### src/rtl/mul_stage_if.sv
// ---------------------------------------------------------------------------
// mul_stage_if
//
// Purpose : Groups the operand-side and product-side handshakes of
//           mul_stage into one bundle.
//
// Signals : in_valid   operand pair present
//           in_ready   stage can accept an operand pair this cycle
//           op         2-bit operation select
//                        00 = u x u, 01 = s x s, 10 = s(a) x u(b), 11 = u x u
//           a          operand a, XLEN bits
//           b          operand b, YLEN bits
//           out_valid  product valid
//           out_ready  consumer accepts the product
//           c          product, XLEN+YLEN bits
//
// Modports: master  issue/writeback side, which drives operands and accepts products
//           slave   the multiplier stage itself
// ---------------------------------------------------------------------------
interface mul_stage_if #(
    parameter int XLEN = 32,
    parameter int YLEN = 32
);
    logic                   in_valid;
    logic                   in_ready;
    logic [1:0]             op;
    logic [XLEN-1:0]        a;
    logic [YLEN-1:0]        b;
    logic                   out_valid;
    logic                   out_ready;
    logic [XLEN+YLEN-1:0]   c;

    modport master (
        output in_valid, op, a, b, out_ready,
        input  in_ready, out_valid, c
    );

    modport slave (
        input  in_valid, op, a, b, out_ready,
        output in_ready, out_valid, c
    );
endinterface

### src/rtl/mul_stage.sv
// ---------------------------------------------------------------------------
// mul / mul_stage
//
// Purpose : Two-register pipelined multiplier with valid/ready handshakes on
//           both sides. Stage 1 registers the operand magnitudes and the
//           result sign. An unsigned combinational tree (mul) forms the
//           magnitude product. Stage 2 registers the product with the sign
//           applied. Throughput is one product per cycle, and backpressure
//           is full.
//
// Ports   : clock   rising-edge clock
//           reset   asynchronous, active-low reset
//           bus     mul_stage_if.slave. Carries in_valid/in_ready/op/a/b on
//                   the operand side and out_valid/out_ready/c on the
//                   product side.
//
// Params  : XLEN, YLEN  operand widths (they may differ)
//           TYP         tree type: 0 = Dadda, 1 = Wallace-style carry-save
// ---------------------------------------------------------------------------

// Unsigned combinational multiplier. The product width is XLEN+YLEN, so no
// truncation occurs.
module mul #(
    parameter int XLEN = 32,
    parameter int YLEN = 32,
    parameter int TYP  = 0
) (
    input  logic [XLEN-1:0]      x,
    input  logic [YLEN-1:0]      y,
    output logic [XLEN+YLEN-1:0] p
);
    localparam int W = XLEN + YLEN;

    if (TYP == 1) begin : g_csa
        // Each partial-product row is folded into a (sum, carry) pair by a
        // row of 3:2 compressors. One carry-propagate add closes the tree.
        // Carries shifted past bit W-1 are dropped safely, because the true
        // product always fits in W bits.
        logic [W-1:0] sum;
        logic [W-1:0] carry;
        logic [W-1:0] pp;
        logic [W-1:0] t;

        // NOTE: every variable written here gets a value before any path
        // reads it, so no latch can be inferred.
        always_comb begin
            sum   = '0;
            carry = '0;
            pp    = '0;
            t     = '0;
            for (int i = 0; i < YLEN; i++) begin
                pp    = y[i] ? (W'(x) << i) : '0;
                t     = sum ^ carry ^ pp;
                carry = ((sum & carry) | (sum & pp) | (carry & pp)) << 1;
                sum   = t;
            end
            p = sum + carry;
        end
    end else begin : g_dadda
        // The Dadda reduction is left to the synthesis multiplier mapping.
        assign p = W'(x) * W'(y);
    end
endmodule

module mul_stage #(
    parameter int XLEN = 32,
    parameter int YLEN = 32,
    parameter int TYP  = 0
) (
    input  logic       clock,
    input  logic       reset,
    mul_stage_if.slave bus
);
    localparam int W = XLEN + YLEN;

    logic            s1_valid;
    logic            s1_neg;
    logic [XLEN-1:0] s1_ma;
    logic [YLEN-1:0] s1_mb;

    logic            s2_valid;
    logic [W-1:0]    s2_c;

    logic [W-1:0]    prod;
    logic            sa;
    logic            sb;
    logic            s2_free;
    logic            s1_adv;
    logic            accept;

    // Operand signs. Op 11 is reserved and behaves like 00.
    assign sa = ((bus.op == 2'b01) || (bus.op == 2'b10)) && bus.a[XLEN-1];
    assign sb = (bus.op == 2'b01) && bus.b[YLEN-1];

    // in_ready depends only on state and out_ready, never on in_valid.
    assign s2_free      = !s2_valid || bus.out_ready;
    assign s1_adv       = s1_valid && s2_free;
    assign bus.in_ready = !s1_valid || s1_adv;
    assign accept       = bus.in_valid && bus.in_ready;

    // The tree sees only the registered magnitudes, never the ports.
    mul #(
        .XLEN (XLEN),
        .YLEN (YLEN),
        .TYP  (TYP)
    ) u_mul (
        .x (s1_ma),
        .y (s1_mb),
        .p (prod)
    );

    // Stage 1 holds the magnitudes and the result sign. Negating the most
    // negative value gives 2^(N-1), which still fits as an unsigned value.
    // NOTE: sequential state uses non-blocking assignments, so every flop
    // samples values from before the edge. The data registers are plain
    // flops here, not a memory, so they can be reset cheaply.
    always_ff @(posedge clock or negedge reset) begin
        if (!reset) begin
            s1_valid <= 1'b0;
            s1_neg   <= 1'b0;
            s1_ma    <= '0;
            s1_mb    <= '0;
        end else if (accept) begin
            s1_valid <= 1'b1;
            s1_neg   <= sa ^ sb;
            s1_ma    <= sa ? -bus.a : bus.a;
            s1_mb    <= sb ? -bus.b : bus.b;
        end else if (s1_adv) begin
            s1_valid <= 1'b0;
        end
    end

    // Stage 2 applies the sign. Negating a zero product gives zero again.
    always_ff @(posedge clock or negedge reset) begin
        if (!reset) begin
            s2_valid <= 1'b0;
            s2_c     <= '0;
        end else if (s1_adv) begin
            s2_valid <= 1'b1;
            s2_c     <= s1_neg ? -prod : prod;
        end else if (bus.out_ready) begin
            s2_valid <= 1'b0;
        end
    end

    assign bus.out_valid = s2_valid;
    assign bus.c         = s2_c;
endmodule

### src/flat_wrapper.sv
// flat-port wrapper written by rule: the top's interface ports become plain ports
module mul_stage_flat 
#(
    parameter int XLEN = 32,
    parameter int YLEN = 32,
    parameter int TYP  = 0
)
  (clock, reset, bus_in_valid, bus_op, bus_a, bus_b, bus_out_ready, bus_in_ready, bus_out_valid, bus_c);
  mul_stage_if #(.XLEN(XLEN), .YLEN(YLEN)) bus_i ();
  input  logic clock;
  input  logic reset;
  input wire logic [$bits(bus_i.in_valid)-1:0] bus_in_valid;
  input wire logic [$bits(bus_i.op)-1:0] bus_op;
  input wire logic [$bits(bus_i.a)-1:0] bus_a;
  input wire logic [$bits(bus_i.b)-1:0] bus_b;
  input wire logic [$bits(bus_i.out_ready)-1:0] bus_out_ready;
  output wire logic [$bits(bus_i.in_ready)-1:0] bus_in_ready;
  output wire logic [$bits(bus_i.out_valid)-1:0] bus_out_valid;
  output wire logic [$bits(bus_i.c)-1:0] bus_c;
  assign bus_i.in_valid = bus_in_valid;
  assign bus_i.op = bus_op;
  assign bus_i.a = bus_a;
  assign bus_i.b = bus_b;
  assign bus_i.out_ready = bus_out_ready;
  assign bus_in_ready = bus_i.in_ready;
  assign bus_out_valid = bus_i.out_valid;
  assign bus_c = bus_i.c;
  mul_stage #(.XLEN(XLEN), .YLEN(YLEN), .TYP(TYP)) u_core (.clock(clock), .reset(reset), .bus(bus_i));
endmodule
### config.mk
export PLATFORM = ihp-sg13g2
export DESIGN_NAME = mul_stage_flat
export DESIGN_NICKNAME = d
export VERILOG_FILES = /design/src/rtl/mul_stage_if.sv /design/src/rtl/mul_stage.sv /design/src/flat_wrapper.sv
export SDC_FILE = /design/constraint.sdc
export NUM_CORES = 2
export LEC_CHECK = 0
export ABC_CLOCK_PERIOD_IN_PS = 7820
export CORE_ASPECT_RATIO = 1.2
export CORE_UTILIZATION = 60
export DETAILED_ROUTE_END_ITERATION = 10
export DONT_BUFFER_PORTS = 1
export GPL_TIMING_DRIVEN = 1
export PLACE_DENSITY_LB_ADDON = 0.05
export SYNTH_ARGS = -nofsm -noshare
export SYNTH_HDL_FRONTEND = slang
export SYNTH_HIERARCHICAL = 1
export SYNTH_SLANG_ARGS = --single-unit
### constraint.sdc
create_clock -name clock -period 7.82 [get_ports clock]
set_input_delay 0.391 -clock clock [delete_from_list [all_inputs] [get_ports clock]]
set_output_delay 0.391 -clock clock [all_outputs]
set_load 0.1 [all_outputs]
; ---- After elaboration in Yosys (flattened, before gate mapping)
; Index checks and enable logic that the tools add are counted.
; Widths: inputs -> output; s select.
[op_classes]
addsub = 3
mul = 1
eq_ne = 2
muxes = 7
bitwise_logic = 1
n_reduce_logical = 11
[ops]
columns = operator, n
row1 = $mul 32x32->64, 1
row2 = $mux 32, 2
row3 = $mux 64, 1
row4 = $neg 32->32, 2
row5 = $neg 64->64, 1
row6 = $logic_and 1x1->1, 4
row7 = $mux 1, 4
row8 = $reduce_bool 2->1, 2
row9 = $logic_or 1x1->1, 3
row10 = $eq 2x1->1 const B, 1
row11 = $eq 2x2->1 const B, 1
row12 = $logic_not 1->1, 2
row13 = $xor 1x1->1, 1
[word_totals]
reg_bits = 131
input_bits = 70
out_inout_bits = 66

; ---- Logic depth before layout (Yosys ltp)
[depth]
word_depth = 6
depth_mapped = 53
ltp_nobuf = 35

; ---- Cells and area by module
; The synthesis kept the hierarchy.
[by_module_without_submodules]
columns = mod, n_inst, cells_per_inst, area_each_um2, seq_area_each_um2
row1 = mul, 1, 8234, 87458.2, 0.0
row2 = mul_stage, 1, 899, 13863.7, 6417.5

; ---- Least setup slack after synthesis
; Ideal clock, no wire load.
[synth_timing]
path_type = flip-flop to flip-flop
start = reg u_core.s1_ma[5]
end = reg u_core.s2_c[63] (netlist: u_core/bus.c[63])
setup_time_ps = 120
t_arrival_ps = 5333
required_ps = 7700
setup_slack_ps = 2366
stages_incl_launch_ff = 48
cell_sequence = dfrbpq_1 > buf_8 > buf_8 > buf_8 > nand2_1 > and2_1 > o21ai_1 > xor2_1 > mux2_1 > a221oi_1 > buf_1 > xor2_1 > xor2_1 > xnor2_1 > xnor2_1 > xnor2_1 > a221oi_1 > buf_1 > [... 12 more ...] > a221oi_1 > o21ai_1 > buf_4 > a221oi_1 > buf_4 > o21ai_1 > buf_4 > a22oi_1 > o21ai_1 > buf_4 > a21oi_2 > xor2_1 > nor4_1 > and2_1 > nand4_1 > o21ai_1 > xnor2_1 > mux2_1
[synth_between]
elab_chain_cells = 3
[synth_rtl]
columns = item, line
row1 = "start, declared", mul_stage.sv:78  ; logic [XLEN-1:0] s1_ma;
row2 = "start signal, assigned", mul_stage.sv:126  ; s1_ma <= sa ? -bus.a : bus.a;
row3 = $mul 32x32->64, mul_stage.sv:61  ; assign p = W'(x) * W'(y);
row4 = via u_core.prod[60], mul_stage.sv:84  ; logic [W-1:0] prod;
row5 = $neg 64->64, mul_stage.sv:140  ; s2_c <= s1_neg ? -prod : prod;
row6 = $mux 64, mul_stage.sv:140
row7 = "end signal, assigned", mul_stage.sv:140
row8 = "end, declared", mul_stage.sv:82  ; logic [W-1:0] s2_c;
; The timed path passes the listed nets, and every way through them passes these cells.
; A chain may end at the register's enable or synchronous reset.

; ---- Worst setup path after layout
[layout_timing]
start = reg u_core.s1_ma[3]
end = reg u_core.s2_c[63] (netlist: u_core/bus.c[63])
; The elaborated chain is that of the path after synthesis.

==> results.yml <==
critical_path:
  cpPeakStageDelay_ns: 0.39
  crit_fanout: 8
  criticalPathCategory: "flop to flop"
  start_kind: "flop"
  cpMostUsedCell: "xnor2_1"
  worstSetupEndpointType: "flop"
  arrival_ns: 7.44
  critPathRequiredTime_ns: 8.03
  critPathSlowestCell: "dfrbpq_1"
layout:
  drive_above_1_share: 0.0175
  fillers: 10286
  antenna_cells: 0
  nets: 8853
  mostFrequentLayoutCell: "nand2_1"
  area_growth_pct: -6.13
  mostFrequentLayoutCells: "nand2_1 (1680), xnor2_1 (1494), o21ai_1 (951), buf_1 (603), nor2_1 (564)"
die:
  die-area_mm2: 0.199
  tap_cells: 0
  die_h_um: 485
  die_x_um: 410
  pin_count: 136
  std_cell_rows: 118
  core_area_mm2: 0.167
  initial_core_util: 0.606
sta:
  period_minus_slack_ns: 7.23
  drv_fanout: 1
  tightest_slew_ns: 1.00
  post-route-period-util: 0.925
  setup-violations-final: 0
  relSlewSlack: 0.600
  tns_ns: 0
  hold_violations: 0
  timing.fmax_mhz: 138
  rsz0062_at_grt: "no"
  drv_slew: 0
  skew_ns: 0.0275
  setup_slack_ns: 0.587
  hold_slack_ns: 0.164
yosys:
  yosys_register_bits: 131
  synth_area_mm2: 0.101
  yosysSeqAreaShare: 0.0633
  synth_warnings: 5
  syn_avg_cell_area_um2: 11.1
  syn_inst: 9133
  synth_nets: 9203
  synth_cell_types: 40
placement:
  post-place-ws_ns: 0.525
  finalWeightedCongestion: 0.550
  dp_hpwl_um: 205000
  io_buffer_count: 0
cts:
  cts_root_buf: "buf_16"
  cts_sinks: 131
  cts_made_buffers: 49
  cts_hold_buf: 0
  tritoncts: "built"
  htree_levels: 5
  cts_buffer_depth: 3
  clock_latency_ns: 0.33
  clkSlewWorstSetupHoldPaths_ns: 0.02
route:
  dr_total_vias: 58735
  totalWireLength_um: 238000
  drt_first_pass_iters: 6
  drt-initial-drc-count: 5102
  drc_errors: 0
  antenna_left: 0
  wl_per_cell_um: 27.1
  avgViaCountPerCell: 6.69
global_route:
  grt_pass1_vias: 51499
  antenna_found_initial: 1
  grt.overflow.total: 0
  grt_first_pass_wirelength_um: 355000
  grt_max_degree: 132
  grt_usage: 0.149
flow_run:
  cap_violations: 0
hold_path:
  hp-class: "input pin to flop"
outcome:
  status: "complete, but fails checks"
  violations: "fanout limit"
cell type report:
type	instances	area, um2	area share
Timing Repair Buffer	641	4770	0.0501
Inverter	189	1030	0.0108
Sequential cell	131	6420	0.0675
Multi-Input combinational cell	7771	80700	0.848
Clock buffer	49	2220	0.0234
Clock inverter	3	16.3	0.000172
metrics by stage:
step,cell area (um2),utilization,instances
after global placement,92800,0.555,8721
after CTS,95000,0.568,8773
final,95100,0.569,8784
after global routing,95100,0.569,8784
after detailed placement,92800,0.555,8721
after floorplan,101000,-,9133
metal layers:
metal,wire [um],global-route usage,up-vias,share of wire
Metal5,494,0.000792,-,0.0021
Metal4,26900,0.0235,37,0.11
Metal3,86500,0.198,2611,0.36
Metal2,124000,0.393,26971,0.52
Metal1,-,-,29116,-
repair_timing:
| item | in CTS | in global routing |
|---|---|---|
| setup buffers | 0 | 11 |
| setup endpoints to repair | 0 | 7 |
| resized for setup | 0 | 1 |
worst paths after layout:
check / from / endpoint / slack (ns) / depth (start not counted)
min: bus_in_valid / u_core/s1_valid / 0.16 / 1
max reg2reg: u_core/s1_ma[3] / u_core/bus.c[63] / 0.59 / 40
min in group asynchronous: reset / u_core/s1_ma[22] / 0.20 / 0
min reg2reg: u_core/s1_valid / u_core/bus.out_valid / 0.31 / 1
max: u_core/s1_ma[3] / u_core/bus.c[63] / 0.59 / 40
max in group asynchronous: reset / u_core/bus.c[58] / 7.34 / 0
cell usage after synthesis (all sizes together):
library cell,number,share of area
or2,255,0.023
nor3,115,0.011
nand2b,170,0.015
or4,19,0.0027
mux2,41,0.0073
a21o,180,0.023
nor4,55,0.0073
a22oi,231,0.025
nand4,235,0.025
or3,58,0.0073
nand2,1697,0.12
a221oi,57,0.0082
inv,189,0.010
buf,1042,0.13
dfrbpq,131,0.063
and2,255,0.023
nand3,154,0.014
xnor2,1494,0.21
a21oi,497,0.045
xor2,504,0.072
nor2b,125,0.011
and4,27,0.0039
and3,50,0.0063
nor2,572,0.041
o21ai,951,0.085
nand3b,29,0.0036
cell families (layout without fill, tap and decap cells):
group,Yosys count,count (layout),synth area share
muxes,41,41,0.00734
AOI/OAI and AO/OA,1916,1916,0.186
DFF,131,131,0.0633
xor gates and xnor gates,1998,1998,0.286
buffers and inverters,1231,882,0.141
and+or+nand+nor,3816,3816,0.316
critical path: cells and delay by family (launching register included):
kind	cells	cell delay, ns
buffers and inverters	5	1.04
and+or+nand+nor	11	1.67
DFF	1	0.39
AOI/OAI and AO/OA	13	2.18
xor gates and xnor gates	9	1.60
muxes	2	0.22
registers in the layout, indices dropped and copies added (netlist names):
name and cells:
u_core/bus.c 64, u_core/s1_ma 32, u_core/s1_mb 32, u_core/bus.out_valid 1
u_core/s1_neg 1, u_core/s1_valid 1
Power is left out: the tool's default activity adds up to more than one toggle a clock period on the data nets, which glitch-free logic cannot reach.
